$ cat config.mk
export PLATFORM = asap7
export DESIGN_NAME = muldiv_unit
export DESIGN_NICKNAME = d
export VERILOG_FILES = /design/src/rtl/global_types.sv /design/src/rtl/d_en_reg.sv /design/src/rtl/muldiv_unit.sv
export SDC_FILE = /design/constraint.sdc
export NUM_CORES = 1
export LEC_CHECK = 0
export ABC_AREA = 1
export BUFFER_PORTS_ARGS = -buffer_cell BUFx2_ASAP7_75t_R
export CORE_MARGIN = 1
export CORE_UTILIZATION = 52
export CORNER = TC
export DETAILED_ROUTE_END_ITERATION = 12
export PLACE_DENSITY = 0.8
export SLEW_MARGIN = 30
export SYNTH_ARGS = -nofsm -noshare
export SYNTH_HDL_FRONTEND = slang
export SYNTH_SLANG_ARGS = --single-unit
$ cat constraint.sdc
# times in ps, capacitances in fF
create_clock -name clock -period 850 [get_ports clock]
set_input_delay 0 -clock clock [delete_from_list [all_inputs] [get_ports clock]]
set_output_delay 0 -clock clock [all_outputs]
set_load 1 [all_outputs]
$ cat src/rtl/global_types.sv
// ---------------------------------------------------------------------------
// global_types
// Types and constants shared between the execute stage and the iterative
// multiply/divide unit.
//   muldiv_op_t    : operation code carried on the muldiv_unit op port
//   muldiv_state_t : control states of the multiply/divide sequencer
//   MULDIV_CYCLES  : iterations per operation, one result bit per cycle
// ---------------------------------------------------------------------------
package global_types;

  localparam int MULDIV_CYCLES = 32;

  typedef enum logic [1:0] {
    MULTU = 2'b00,
    MULT  = 2'b01,
    DIVU  = 2'b10,
    DIV   = 2'b11
  } muldiv_op_t;

  typedef enum logic [1:0] {
    IDLE,
    RUN,
    FIN
  } muldiv_state_t;

endpackage

$ cat src/rtl/d_en_reg.sv
// ---------------------------------------------------------------------------
// d_en_reg
// Plain D register with load enable and asynchronous active-high clear.
// Used for the HI and LO special-purpose registers.
// Ports:
//   clock  : rising-edge clock
//   reset  : asynchronous active-high clear to zero
//   en_i   : load enable
//   d_i    : data loaded when en_i is high
//   q_o    : register contents
// ---------------------------------------------------------------------------
module d_en_reg #(
  parameter int WIDTH = 32
) (
  input  logic             clock,
  input  logic             reset,
  input  logic             en_i,
  input  logic [WIDTH-1:0] d_i,
  output logic [WIDTH-1:0] q_o
);

  // Hold the stored value unless the owner explicitly loads a new one.
  always_ff @(posedge clock or posedge reset) begin
    if (reset) begin
      q_o <= '0;
    end else if (en_i) begin
      q_o <= d_i;
    end
  end

endmodule

$ cat src/rtl/muldiv_unit.sv
// ---------------------------------------------------------------------------
// muldiv_unit
// Iterative multiply/divide unit that owns HI and LO. One result bit is
// produced per cycle; the sign fix-up and HI/LO write happen in a final
// cycle. The pipeline reads HI/LO directly and may write them (MTHI/MTLO)
// while the unit is idle.
// Ports:
//   clock, reset : clock, asynchronous active-high reset
//   start        : request pulse, only looked at while idle
//   op           : muldiv_op_t operation (MULTU, MULT, DIVU, DIV)
//   a, b         : multiplicand/dividend and multiplier/divisor
//   hi_we, lo_we : MTHI / MTLO write enables
//   wd           : MTHI / MTLO write data
//   busy         : high whenever an operation is in progress
//   done         : one-cycle pulse after HI/LO were written with a result
//   hi, lo       : HI and LO register contents
// ---------------------------------------------------------------------------
module muldiv_unit
  import global_types::*;
#(
  parameter int WIDTH = MULDIV_CYCLES
) (
  input  logic             clock,
  input  logic             reset,
  input  logic             start,
  input  logic [1:0]       op,
  input  logic [WIDTH-1:0] a,
  input  logic [WIDTH-1:0] b,
  input  logic             hi_we,
  input  logic             lo_we,
  input  logic [WIDTH-1:0] wd,
  output logic             busy,
  output logic             done,
  output logic [WIDTH-1:0] hi,
  output logic [WIDTH-1:0] lo
);

  localparam int CW = $clog2(WIDTH);

  muldiv_state_t      state_q, state_d;
  logic [CW-1:0]      cnt_q, cnt_d;
  logic               isDiv_q, isDiv_d;
  logic               resNeg_q, resNeg_d;
  logic               remNeg_q, remNeg_d;
  logic               divZero_q, divZero_d;
  logic [WIDTH-1:0]   opA_q, opA_d;
  logic [WIDTH-1:0]   opB_q, opB_d;
  logic [2*WIDTH-1:0] acc_q, acc_d;
  logic [WIDTH:0]     rem_q, rem_d;
  logic               done_q, done_d;

  muldiv_op_t       opIn;
  logic             reqDiv;
  logic             reqSigned;
  logic             aNeg;
  logic             bNeg;
  logic [WIDTH-1:0] aAbs;
  logic [WIDTH-1:0] bAbs;

  logic [WIDTH-1:0] mulAddend;
  logic [WIDTH:0]   mulSum;
  logic [WIDTH+1:0] divShift;
  logic [WIDTH+1:0] divDiff;
  logic             divGeq;

  logic [2*WIDTH-1:0] prodFix;
  logic [WIDTH-1:0]   quotFix;
  logic [WIDTH-1:0]   remFix;
  logic [WIDTH-1:0]   resHi;
  logic [WIDTH-1:0]   resLo;

  logic             mtOk;
  logic             hiEn;
  logic             loEn;
  logic [WIDTH-1:0] hiD;
  logic [WIDTH-1:0] loD;

  assign opIn = muldiv_op_t'(op);

  // Decode the incoming request. Signed ops work on magnitudes and remember
  // the operand signs so the result can be corrected in the final cycle.
  always_comb begin
    reqDiv    = (opIn == DIVU) || (opIn == DIV);
    reqSigned = (opIn == MULT) || (opIn == DIV);
    aNeg      = reqSigned & a[WIDTH-1];
    bNeg      = reqSigned & b[WIDTH-1];
    aAbs      = aNeg ? -a : a;
    bAbs      = bNeg ? -b : b;
  end

  // Multiply step: add the multiplicand into the upper half when the current
  // multiplier LSB is set, then shift the whole accumulator right by one.
  // Divide step: shift the next dividend bit into the remainder and subtract
  // the divisor if it fits; the borrow bit of the difference decides.
  // opA doubles as dividend shifter and quotient collector during a divide.
  always_comb begin
    mulAddend = opB_q[0] ? opA_q : '0;
    mulSum    = {1'b0, acc_q[2*WIDTH-1:WIDTH]} + {1'b0, mulAddend};
    divShift  = {rem_q, opA_q[WIDTH-1]};
    divDiff   = divShift - {2'b00, opB_q};
    divGeq    = ~divDiff[WIDTH+1];
  end

  // Final sign fix-up. Negation wraps, which is what makes the signed
  // overflow case (most negative / -1) come out as most negative, HI = 0.
  always_comb begin
    prodFix = resNeg_q ? -acc_q : acc_q;
    quotFix = resNeg_q ? -opA_q : opA_q;
    remFix  = remNeg_q ? -rem_q[WIDTH-1:0] : rem_q[WIDTH-1:0];
    if (divZero_q) begin
      resHi = '0;
      resLo = '0;
    end else if (isDiv_q) begin
      resHi = remFix;
      resLo = quotFix;
    end else begin
      resHi = prodFix[2*WIDTH-1:WIDTH];
      resLo = prodFix[WIDTH-1:0];
    end
  end

  // Sequencer and datapath next-state. A divide by zero skips the iterations
  // entirely; everything else runs exactly WIDTH steps before FIN.
  always_comb begin
    state_d   = state_q;
    cnt_d     = cnt_q;
    isDiv_d   = isDiv_q;
    resNeg_d  = resNeg_q;
    remNeg_d  = remNeg_q;
    divZero_d = divZero_q;
    opA_d     = opA_q;
    opB_d     = opB_q;
    acc_d     = acc_q;
    rem_d     = rem_q;
    done_d    = 1'b0;
    case (state_q)
      IDLE: begin
        if (start) begin
          isDiv_d   = reqDiv;
          resNeg_d  = aNeg ^ bNeg;
          remNeg_d  = aNeg;
          divZero_d = reqDiv && (b == '0);
          opA_d     = aAbs;
          opB_d     = bAbs;
          acc_d     = '0;
          rem_d     = '0;
          cnt_d     = '0;
          state_d   = (reqDiv && (b == '0)) ? FIN : RUN;
        end
      end
      RUN: begin
        if (isDiv_q) begin
          opA_d = {opA_q[WIDTH-2:0], divGeq};
          rem_d = divGeq ? divDiff[WIDTH:0] : divShift[WIDTH:0];
        end else begin
          acc_d = {mulSum, acc_q[WIDTH-1:1]};
          opB_d = opB_q >> 1;
        end
        if (cnt_q == CW'(WIDTH - 1)) begin
          state_d = FIN;
        end else begin
          cnt_d = cnt_q + CW'(1);
        end
      end
      FIN: begin
        state_d = IDLE;
        done_d  = 1'b1;
      end
      default: begin
        state_d = IDLE;
      end
    endcase
  end

  // All sequencer and datapath state; reset aborts any operation in flight.
  always_ff @(posedge clock or posedge reset) begin
    if (reset) begin
      state_q   <= IDLE;
      cnt_q     <= '0;
      isDiv_q   <= 1'b0;
      resNeg_q  <= 1'b0;
      remNeg_q  <= 1'b0;
      divZero_q <= 1'b0;
      opA_q     <= '0;
      opB_q     <= '0;
      acc_q     <= '0;
      rem_q     <= '0;
      done_q    <= 1'b0;
    end else begin
      state_q   <= state_d;
      cnt_q     <= cnt_d;
      isDiv_q   <= isDiv_d;
      resNeg_q  <= resNeg_d;
      remNeg_q  <= remNeg_d;
      divZero_q <= divZero_d;
      opA_q     <= opA_d;
      opB_q     <= opB_d;
      acc_q     <= acc_d;
      rem_q     <= rem_d;
      done_q    <= done_d;
    end
  end

  // HI/LO load control. MT writes only land when idle and no start is being
  // accepted in the same cycle; a result write in FIN always wins.
  always_comb begin
    mtOk = (state_q == IDLE) && !start;
    hiEn = (state_q == FIN) || (mtOk && hi_we);
    loEn = (state_q == FIN) || (mtOk && lo_we);
    hiD  = (state_q == FIN) ? resHi : wd;
    loD  = (state_q == FIN) ? resLo : wd;
  end

  d_en_reg #(.WIDTH(WIDTH)) u_hiReg (
    .clock (clock),
    .reset (reset),
    .en_i  (hiEn),
    .d_i   (hiD),
    .q_o   (hi)
  );

  d_en_reg #(.WIDTH(WIDTH)) u_loReg (
    .clock (clock),
    .reset (reset),
    .en_i  (loEn),
    .d_i   (loD),
    .q_o   (lo)
  );

  assign busy = (state_q != IDLE);
  assign done = done_q;

endmodule

==> results by group, run 1 <==
Pwr
  – Pwr Density: 8870 nW/um^2
  – Design Power: 3.71 mW
  – Leak Pwr: 316 nW
  – Peak supply drop: 0.00355 V

STA
  – Fin. max-slew vios: 0
  – Slew @ Worst Pin: 244 ps
  – RSZ-0062 raised after global routing: false
  – Fmax: 1750 MHz
  – Max-slew headroom: 23.8%
  – Fin. Hold Viols: 0
  – Setup TNS: 0 ps
  – Setup violators final: 0
  – Tcrit/Tclk final: 67.2%
  – Layout Skew: 12.4 ps
  – Fin crit period: 571 ps

Route
  – Final ANT Viol Nets: 0
  – Routed wl M3: 4700 um
  – DR pass1 iterations: 4
  – M2 wire length: 3380 um
  – DR vias/cell: 7.58
  – Wire per inst: 2.37 um
  – M4 wire len: 1330 um
  – Vias: 30700
  – Drc violations: 0
  – Iter 0 DRT Violations: 600
  – Final WL: 9580 um

Status
  – Status: finished clean

Die
  – Die width: 28.5 um
  – Site Rows: 97
  – Core area: 692 sq um
  – Die ar.: 810 sq um
  – Die H: 28.5 um
  – I/O pins: 169
  – Starting density of the core: 52.7%

Layout
  – Synth-to-Final Area Change: 14.9%
  – Nets: 3902
  – Share of layout cells above drive strength 1: 29.9%
  – # diodes: 0
  – Non-Filler Instances: 4049
  – Fillers: 3589
  – Flip-flop and latch area: 89.8 sq um
  – Area of the multi-input gates: 240 sq um

Hold path
  – HP Class: primary input to register

Clock network
  – TritonCTS clock tree: built
  – Hold Buf Count CTS: 364
  – Setup bufs post-CTS: 0
  – Clock sink total: 237
  – Root Buffer: BUFx8
  – Num CTS Buffers: 16
  – Clock Latency Late Sink: 91 ps
  – H-tree depth: 1
  – Clock-pin transition on the worst setup and hold timing paths: 22 ps
  – Clock Tree Buf Depth: 3

Placement
  – Port Buf Inserts: 168
  – Post-placement cell count: 3651
  – Placer Congestion: 0.650
  – HPWL after DPL: 7300 um

Global route
  – GRT Util Overall: 14.0%
  – Largest net degree at the start of global routing: 96
  – Vias in the first global route: 26700
  – First-pass GRT wire length: 14600 um
  – Grt total ovfl: 0

Logic synthesis
  – Syn avg cell area: 0.116 sq um
  – Synth area leader: DFFASRHQNx1
  – Yosys reg bits: 237
  – Cells taking the most area after synthesis: DFFASRHQNx1, OAI21x1, NAND2x1
  – Main synth FF type: DFFASRHQNx1
  – Synth warn: 1
  – Async S/R FF share, synth: 100%
  – Share of the synthesized area in the top cell type: 24.7%
  – Yosys cell types: 45
  – Seq/Total Area, Yosys: 24.7%
  – Synth Instances: 3140
  – Mapped Area: 364 sq um

Critical path
  – Kind of end point of the critical path: register
  – CP Cell Sequence: BUFx3, NOR2x1, FAx1, NAND2x1, AOI21x1, NAND2x1, AOI21x1, AOI21x1, OAI21x1, OAI21x1, NAND2x2, BUFx3, OAI21x1, OAI21x1
  – Critical Path Start Type: register
  – Worst path slowest cell: NAND2x2
  – CP Data Arrival Time: 639 ps
  – CP peak stage delay: 74 ps
  – CP Data Required Time: 918 ps
  – CP Class: register to register
  – Most frequent CP cell: OAI21x1
  – Crit path max fanout: 40

Flow run
  – Max Cap Viol: 0
-- worst max-delay path: cells and delay by family, from the launching register on --
family / cells / cell delay (ps)
and+or+nand+nor: 4 / 155
AOI/OAI and AO/OA: 7 / 149
buffers and inverters: 2 / 125
DFF: 1 / 55
adders and majority gates: 1 / 55
-- placed cells by master, fill, tap and decap left out, types with 21 or more instances in the layout --
cell type      n
XOR2x2        87
NOR2x1       211
XNOR2x2       28
OR3x1         73
DFFASRHQNx1  237
NOR3x1        27
AND4x1        33
AND3x1       154
OAI21x1      393
BUFx2        532
AO21x1       218
AOI21x1      208
NAND3x1       37
INVx1        438
TIEHIx1      237
AO22x1        43
NAND2x1      297
INVx2         21
OA21x2       167
AND2x2       186
NOR2x2        24
-- stage by stage --
step | hold slack (ps) | area, sq um | utilization (%) | setup slack, ps
floorplan | 7.44 | 375 | - | 197
global placement | 30.6 | 383 | 55.4 | 280
detailed placement | 30.5 | 384 | 55.5 | 270
CTS | 0.0607 | 417 | 60.3 | 273
global route | 0.441 | 419 | 60.5 | 253
finish | 0.159 | 419 | 60.5 | 279
-- layer usage --
layer | vias to the layer above | share of wire, % | track usage, %
M1 | 11400 | - | -
M2 | 16700 | 35 | 34.9
M3 | 2401 | 49 | 28.8
M4 | 130 | 14 | 3.08
M5 | 2 | 1.7 | 1.54
M6 | 0 | 0 | 0
M7 | - | 0 | 0
-- path summary, 6_finish.rpt --
kind | startpoint | endpoint | slack, ps | cells after the start
hold / removal | wd[2] | u_loReg.q_o[2] | 0.2 | 6
setup / recovery | opB_q[0] | rem_q[30] | 279 | 14
max in group asynchronous | reset | acc_q[49] | 719 | 8
hold reg to reg | u_loReg.q_o[17] | u_loReg.q_o[17] | 60 | 1
min in group asynchronous | reset | state_q[0] | 3 | 7
setup reg to reg | opB_q[0] | rem_q[30] | 279 | 14
-- cells in the mapped netlist (8+ instances only) --
library cell and count:
NAND2x2 10, OAI21x1 393, OR3x1 73, OA21x2 167, BUFx2 133, AO21x1 218, XNOR2x1 8, OAI22x1 20
AND4x1 33, AND2x2 186, NOR2x2 24, INVx2 18, AOI21x1 208, XOR2x2 87, INVx1 444, NAND3x1 37
NOR3x1 27, AO22x1 43, BUFx3 14, AOI22x1 10, AND3x1 154, OR4x1 8, NOR2x1 211, DFFASRHQNx1 237
XNOR2x2 28, NAND2x1 297
-- where the power goes --
| part | internal [mW] | total (mW) | switching [mW] | leakage [nW] |
|---|---|---|---|---|
| sequential | 0.501 | 0.716 | 0.215 | 39.7 |
| combinational | 1.12 | 2.72 | 1.59 | 266 |
| clock | 0.151 | 0.281 | 0.130 | 10.0 |
-- area by class of cell --
class                           count  share of cell area [%]
Clock buffer                       22                    1.43
Clock inverter                      5                   0.136
Inverter                          464                    4.96
Multi-Input combinational cell   2274                    57.4
Sequential cell                   237                    21.5
Tap cell                          243                    1.69
Tie cell                          237                    2.48
Timing Repair Buffer              567                    10.4
-- registers in the layout (all words and copies together), names as in the netlist --
name / flops
acc_q: 64
cnt_q: 5
divZero_q: 1
done: 1
isDiv_q: 1
opA_q: 32
opB_q: 32
remNeg_q: 1
rem_q: 33
resNeg_q: 1
state_q: 2
u_hiReg.q_o: 32
u_loReg.q_o: 32
-- cell families after synthesis --
| logic type | count (synthesis) | share of synthesized area, % |
|---|---|---|
| simple gates | 1071 | 27.8 |
| buf+inv | 628 | 9.33 |
| compound gates | 1076 | 32.5 |
| xor+xnor | 124 | 5.50 |
| flops | 237 | 24.7 |
| other cells | 1 | 0.0120 |
| fa+ha+maj | 3 | 0.148 |
(Power assumes the default switching activity.)
==> run 2, diff against run 1 <==
clock period = 599 ps   (was 850 ps; I/O delays follow)
==> run 2 against run 1 <==
  * Power rose by 42%
  * Routed wire length rose by 0.98%
  * Flip-flop and latch count stayed put
  * Sequential share of layout area barely moved
  * Die area is the same
  * Register-to-register slack worse by 210 ps
  * Critical path type unchanged
==> results by group, run 2 (synthesis gave the netlist of run 1 again) <==
Status
  – Status: finished clean

Route
  – Final WL: 9670 um
  – Wire per inst: 2.38 um
  – DR pass1 iterations: 6
  – Vias: 30700
  – Drc violations: 0
  – DR vias/cell: 7.56
  – Iter 0 DRT Violations: 645
  – Final ANT Viol Nets: 0

Die
  – Site Rows: 97
  – Starting density of the core: 52.7%
  – Core area: 692 sq um
  – Die width: 28.5 um
  – I/O pins: 169
  – Die H: 28.5 um
  – Die ar.: 810 sq um

Clock network
  – Clock Tree Buf Depth: 3
  – Hold Buf Count CTS: 375
  – Num CTS Buffers: 16
  – Clock Latency Late Sink: 90 ps
  – Root Buffer: BUFx8
  – Clock-pin transition on the worst setup and hold timing paths: 18 ps
  – TritonCTS clock tree: built
  – Clock sink total: 237
  – Setup bufs post-CTS: 0
  – H-tree depth: 1

Critical path
  – CP Class: register to register
  – Critical Path Start Type: register
  – CP peak stage delay: 78 ps
  – Reg2Reg Capture Point: acc_q[61]
  – Worst path slowest cell: INVx2
  – Crit path max fanout: 39
  – CP Cell Sequence: BUFx3, INVx2, NAND2x1, INVx1, FAx1, NOR2x1, OAI21x1, OAI21x1, AOI21x1, OAI21x1, INVx1, OAI21x1, AND2x2, OAI21x1
  – Kind of end point of the critical path: register
  – CP Data Required Time: 665 ps
  – Reg2reg start: opB_q[0]
  – Reg2reg setup slack: 73 ps
  – CP Data Arrival Time: 592 ps
  – Most frequent CP cell: OAI21x1
  – Worst reg2reg path depth: 14

Layout
  – Commonest non-fill, non-tap cell in the layout: BUFx2
  – Max reg flops: 64
  – Top reg by flops: acc_q
  – Synth-to-Final Area Change: 15.1%
  – Nets: 3912
  – Finished Core Util: 60.6%
  – # diodes: 0
  – Share of layout cells above drive strength 1: 30.1%
  – Top Registers: acc_q x64, rem_q x33
  – Commonest cells after routing, fill and taps aside: BUFx2, INVx1, OAI21x1, NAND2x1
  – Final Cell Area: 419 sq um

Pwr
  – Leak Pwr: 315 nW
  – Psw: 2.77 mW
  – Switching share of power: 52.5%
  – Internal power: 2.51 mW
  – Comb power frac: 73.3%
  – Flop pwr share: 19.1%
  – Design Power: 5.27 mW
  – Pwr Density: 12600 nW/um^2
  – Part of the power in the clock network: 7.6%
  – Peak supply drop: 0.00591 V

STA
  – Setup violators final: 0
  – Slew @ Worst Pin: 219 ps
  – Fin. max-slew vios: 0
  – Fin. Hold Viols: 0
  – RSZ-0062 raised after global routing: false
  – Max-slew headroom: 31.7%
  – Tcrit/Tclk final: 87.9%
  – Fmax: 1900 MHz
  – Final worst slack: 72.8 ps
  – Setup TNS: 0 ps
  – Layout Skew: 10.3 ps
  – Fin crit period: 526 ps

Global route
  – First-pass GRT wire length: 14600 um
  – Grt total ovfl: 0
  – Vias in the first global route: 26900
  – Largest net degree at the start of global routing: 89
  – GRT Util Overall: 14.1%

Placement
  – Port Buf Inserts: 168
  – Placer Congestion: 0.636
  – Cell Area, Placed: 384 sq um
  – HPWL after DPL: 7380 um
  – Place WS: 87.5 ps

Hold path
  – HP Class: primary input to register
  – Worst hold path cell count: 7
  – Min-delay src: wd[29]
  – Hold EP: u_loReg.q_o[29]

Flow run
  – Max Cap Viol: 0
-- run 2: area by class of cell --
type,instances,area (sq um)
fillers,3633,273
multi-input cells,2274,240
tie cells,237,10.4
clock buffers,21,5.80
inverters,464,20.8
flip-flops and latches,237,89.8
clock inverters,7,1.24
well taps,243,7.09
repair buffers,577,43.6
-- run 2: per-layer routing --
| metal | routed length (um) | share of wire (%) | GRT usage (%) |
|---|---|---|---|
| M7 | 0 | 0 | 0 |
| M6 | 1 | 0.010 | 0 |
| M5 | 191 | 2.0 | 1.83 |
| M4 | 1420 | 15 | 3.79 |
| M3 | 4670 | 48 | 28.4 |
| M2 | 3390 | 35 | 34.7 |
-- run 2: per-stage QoR --
step	hold WS, ps	cells
5_1_grt	0.172	4060
6_report	3.38	4060
3_5_place_dp	29.7	3654
4_1_cts	0.00448	4057
3_3_place_gp	29.0	3652
2_1_floorplan	7.44	3376
-- run 2: worst max-delay path by stage --
stage	startpoint	endpoint	cells past startpoint
6_report	opB_q[0]	acc_q[61]	14
5_1_grt	opB_q[0]	acc_q[61]	14
4_1_cts	opB_q[0]	acc_q[61]	14
3_5_place_dp	opB_q[0]	acc_q[61]	14
3_3_place_gp	opB_q[0]	acc_q[61]	14
2_1_floorplan	opB_q[0]	rem_q[12]	14
-- run 2: power by group through the flow --
stage / sequential [mW] / combinational (mW) / clock, mW
after floorplan: 0.875 / 3.39 / 0
final: 1.01 / 3.86 / 0.402
after CTS: 0.994 / 3.81 / 0.400
after global routing: 1.01 / 4.02 / 0.415
after detailed placement: 1.00 / 3.70 / 0
after global placement: 1.00 / 3.67 / 0
-- run 2: worst max-delay path: cells and delay by family, from the launching register on --
| family | cells | cell delay, ps |
|---|---|---|
| AO/OA/AOI/OAI | 6 | 123 |
| adder cells (fa/ha/maj) | 1 | 35 |
| AND/OR/NAND/NOR | 3 | 88 |
| flip-flops | 1 | 62 |
| buffers and inverters | 4 | 178 |
==> run 3, diff against run 2 <==
HOLD_SLACK_MARGIN = 15.0   (was unset)
==> run 3 against run 2 <==
  * Critical path depth is the same
  * Critical path type unchanged
  * Global-route usage is 0.37 points higher
  * Power increased by 2.1%
  * Register-to-register slack about the same
  * Non-clock buffer count is 109 higher
  * Critical endpoint unchanged
  * Highest routed layer unchanged
  * Via count is 2.0% higher
  * Flip-flop and latch count unchanged
==> results by group, run 3 (synthesis gave the netlist of run 1 again) <==
Pwr
  – Peak supply drop: 0.00609 V
  – Design Power: 5.38 mW
  – Leak Pwr: 325 nW
  – Switching share of power: 52.1%
  – Comb power frac: 73.8%
  – Pwr Density: 12600 nW/um^2
  – Flop pwr share: 18.7%
  – Internal power: 2.58 mW
  – Psw: 2.80 mW
  – Part of the power in the clock network: 7.5%

Layout
  – Commonest non-fill, non-tap cell in the layout: BUFx2
  – Top Registers: acc_q x64, rem_q x33
  – Share of layout cells above drive strength 1: 32.1%
  – Final Cell Area: 427 sq um
  – Flip-flop and latch area: 89.8 sq um
  – Synth-to-Final Area Change: 17.4%
  – Fillers: 3577
  – Commonest cells after routing, fill and taps aside: BUFx2, INVx1, OAI21x1, NAND2x1
  – Nets: 4021
  – Top reg by flops: acc_q
  – Area of the multi-input gates: 240 sq um
  – Finished Core Util: 61.8%
  – # diodes: 0
  – Max reg flops: 64

Placement
  – Port Buf Inserts: 168
  – HPWL after DPL: 7380 um
  – Placer Congestion: 0.636
  – Cell Area, Placed: 384 sq um

Die
  – I/O pins: 169
  – Starting density of the core: 52.7%
  – Core area: 692 sq um
  – Die H: 28.5 um
  – Die width: 28.5 um
  – Site Rows: 97
  – Die ar.: 810 sq um

Critical path
  – Reg2reg start: opB_q[0]
  – Crit path max fanout: 39
  – CP Data Arrival Time: 592 ps
  – CP Data Required Time: 664 ps
  – Critical Path Start Type: register
  – Reg2reg setup slack: 72 ps
  – Reg2Reg Capture Point: acc_q[61]
  – Kind of end point of the critical path: register
  – Worst reg2reg path depth: 14
  – CP Class: register to register

Route
  – Top Metal Used: M6
  – M2 wire length: 3400 um
  – Final ANT Viol Nets: 0
  – Wire per inst: 2.38 um
  – DR pass1 iterations: 6
  – Drc violations: 0
  – Routed wl M3: 4840 um
  – DR vias/cell: 7.52
  – M4 wire len: 1440 um
  – Vias: 31300
  – Iter 0 DRT Violations: 555
  – Final WL: 9920 um

STA
  – Setup violators final: 0
  – Fmax: 1900 MHz
  – Max-slew headroom: 33.7%
  – Fin. Hold Viols: 0
  – Layout Skew: 10.7 ps
  – Tcrit/Tclk final: 88.0%
  – Slew @ Worst Pin: 212 ps
  – Hold_ws: 15.5 ps
  – Fin. max-slew vios: 0
  – Fin crit period: 527 ps
  – RSZ-0062 raised after global routing: false
  – Setup TNS: 0 ps

Status
  – Status: finished clean

Flow run
  – Max Cap Viol: 0

Clock network
  – Num CTS Buffers: 16
  – Clock-pin transition on the worst setup and hold timing paths: 18 ps
  – H-tree depth: 1
  – Clock Tree Buf Depth: 3
  – Root Buffer: BUFx8
  – TritonCTS clock tree: built
  – Clock sink total: 237
  – Clock Latency Late Sink: 90 ps
  – Setup bufs post-CTS: 0

Global route
  – GRT Util Overall: 14.5%
  – First-pass GRT wire length: 14900 um
  – Largest net degree at the start of global routing: 106
  – Vias in the first global route: 27500
  – Grt total ovfl: 0

Hold path
  – Min-delay src: lo_we
  – HP Class: primary input to register
  – Hold EP: u_loReg.q_o[27]
  – Worst hold path cell count: 6
[run 3: what timing repair did]
action	in CTS	in global routing
hold buffers	484	0
setup endpoints to repair	0	0
endpoints found under the hold margin	243	0
[run 3: power groups by stage]
stage               clock [mW]  combinational [mW]  sequential (mW)
detailed placement           0                3.70             1.00
CTS                      0.400                3.90            0.994
global placement             0                3.67             1.00
floorplan                    0                3.39            0.875
finish                   0.403                3.97             1.01
global route             0.416                4.12             1.02
[run 3: metrics by stage]
stage / setup WS, ps / cells
global placement: 91.4 / 3652
CTS: 83.2 / 4166
floorplan: 186 / 3376
detailed placement: 87.5 / 3654
finish: 71.7 / 4169
global route: 57.8 / 4169
[run 3: area by class of cell]
class / instances / share of cell area (%)
Multi-Input combinational cell: 2274 / 56.2
Sequential cell: 237 / 21.0
Timing Repair Buffer: 686 / 12.2
Inverter: 464 / 4.86
Tie cell: 237 / 2.43
Tap cell: 243 / 1.66
Clock buffer: 21 / 1.36
Clock inverter: 7 / 0.290
[run 3: worst max-delay path: stages, from the launching register on]
cell and delay (ps):
DFFASRHQNx1 62, BUFx3 63, INVx2 77, NAND2x1 42
INVx1 19, FAx1 35, NOR2x1 24, OAI21x1 24
OAI21x1 18, AOI21x1 27, OAI21x1 27, INVx1 18
OAI21x1 14, AND2x2 23, OAI21x1 11
[run 3: worst max path at each step]
stage             start        end  slack, ps
6_report       opB_q[0]  acc_q[61]         72
3_3_place_gp   opB_q[0]  acc_q[61]         91
4_1_cts        opB_q[0]  acc_q[61]         83
2_1_floorplan  opB_q[0]  rem_q[12]        186
5_1_grt        opB_q[0]  acc_q[61]         58
3_5_place_dp   opB_q[0]  acc_q[61]         88
[run 3: layer usage]
metal | track usage [%] | vias to the layer above
M2 | 34.9 | 17000
M1 | - | 11700
M3 | 29.5 | 2493
M7 | 0 | -
M4 | 3.95 | 167
M6 | 0 | 0
M5 | 2.18 | 4
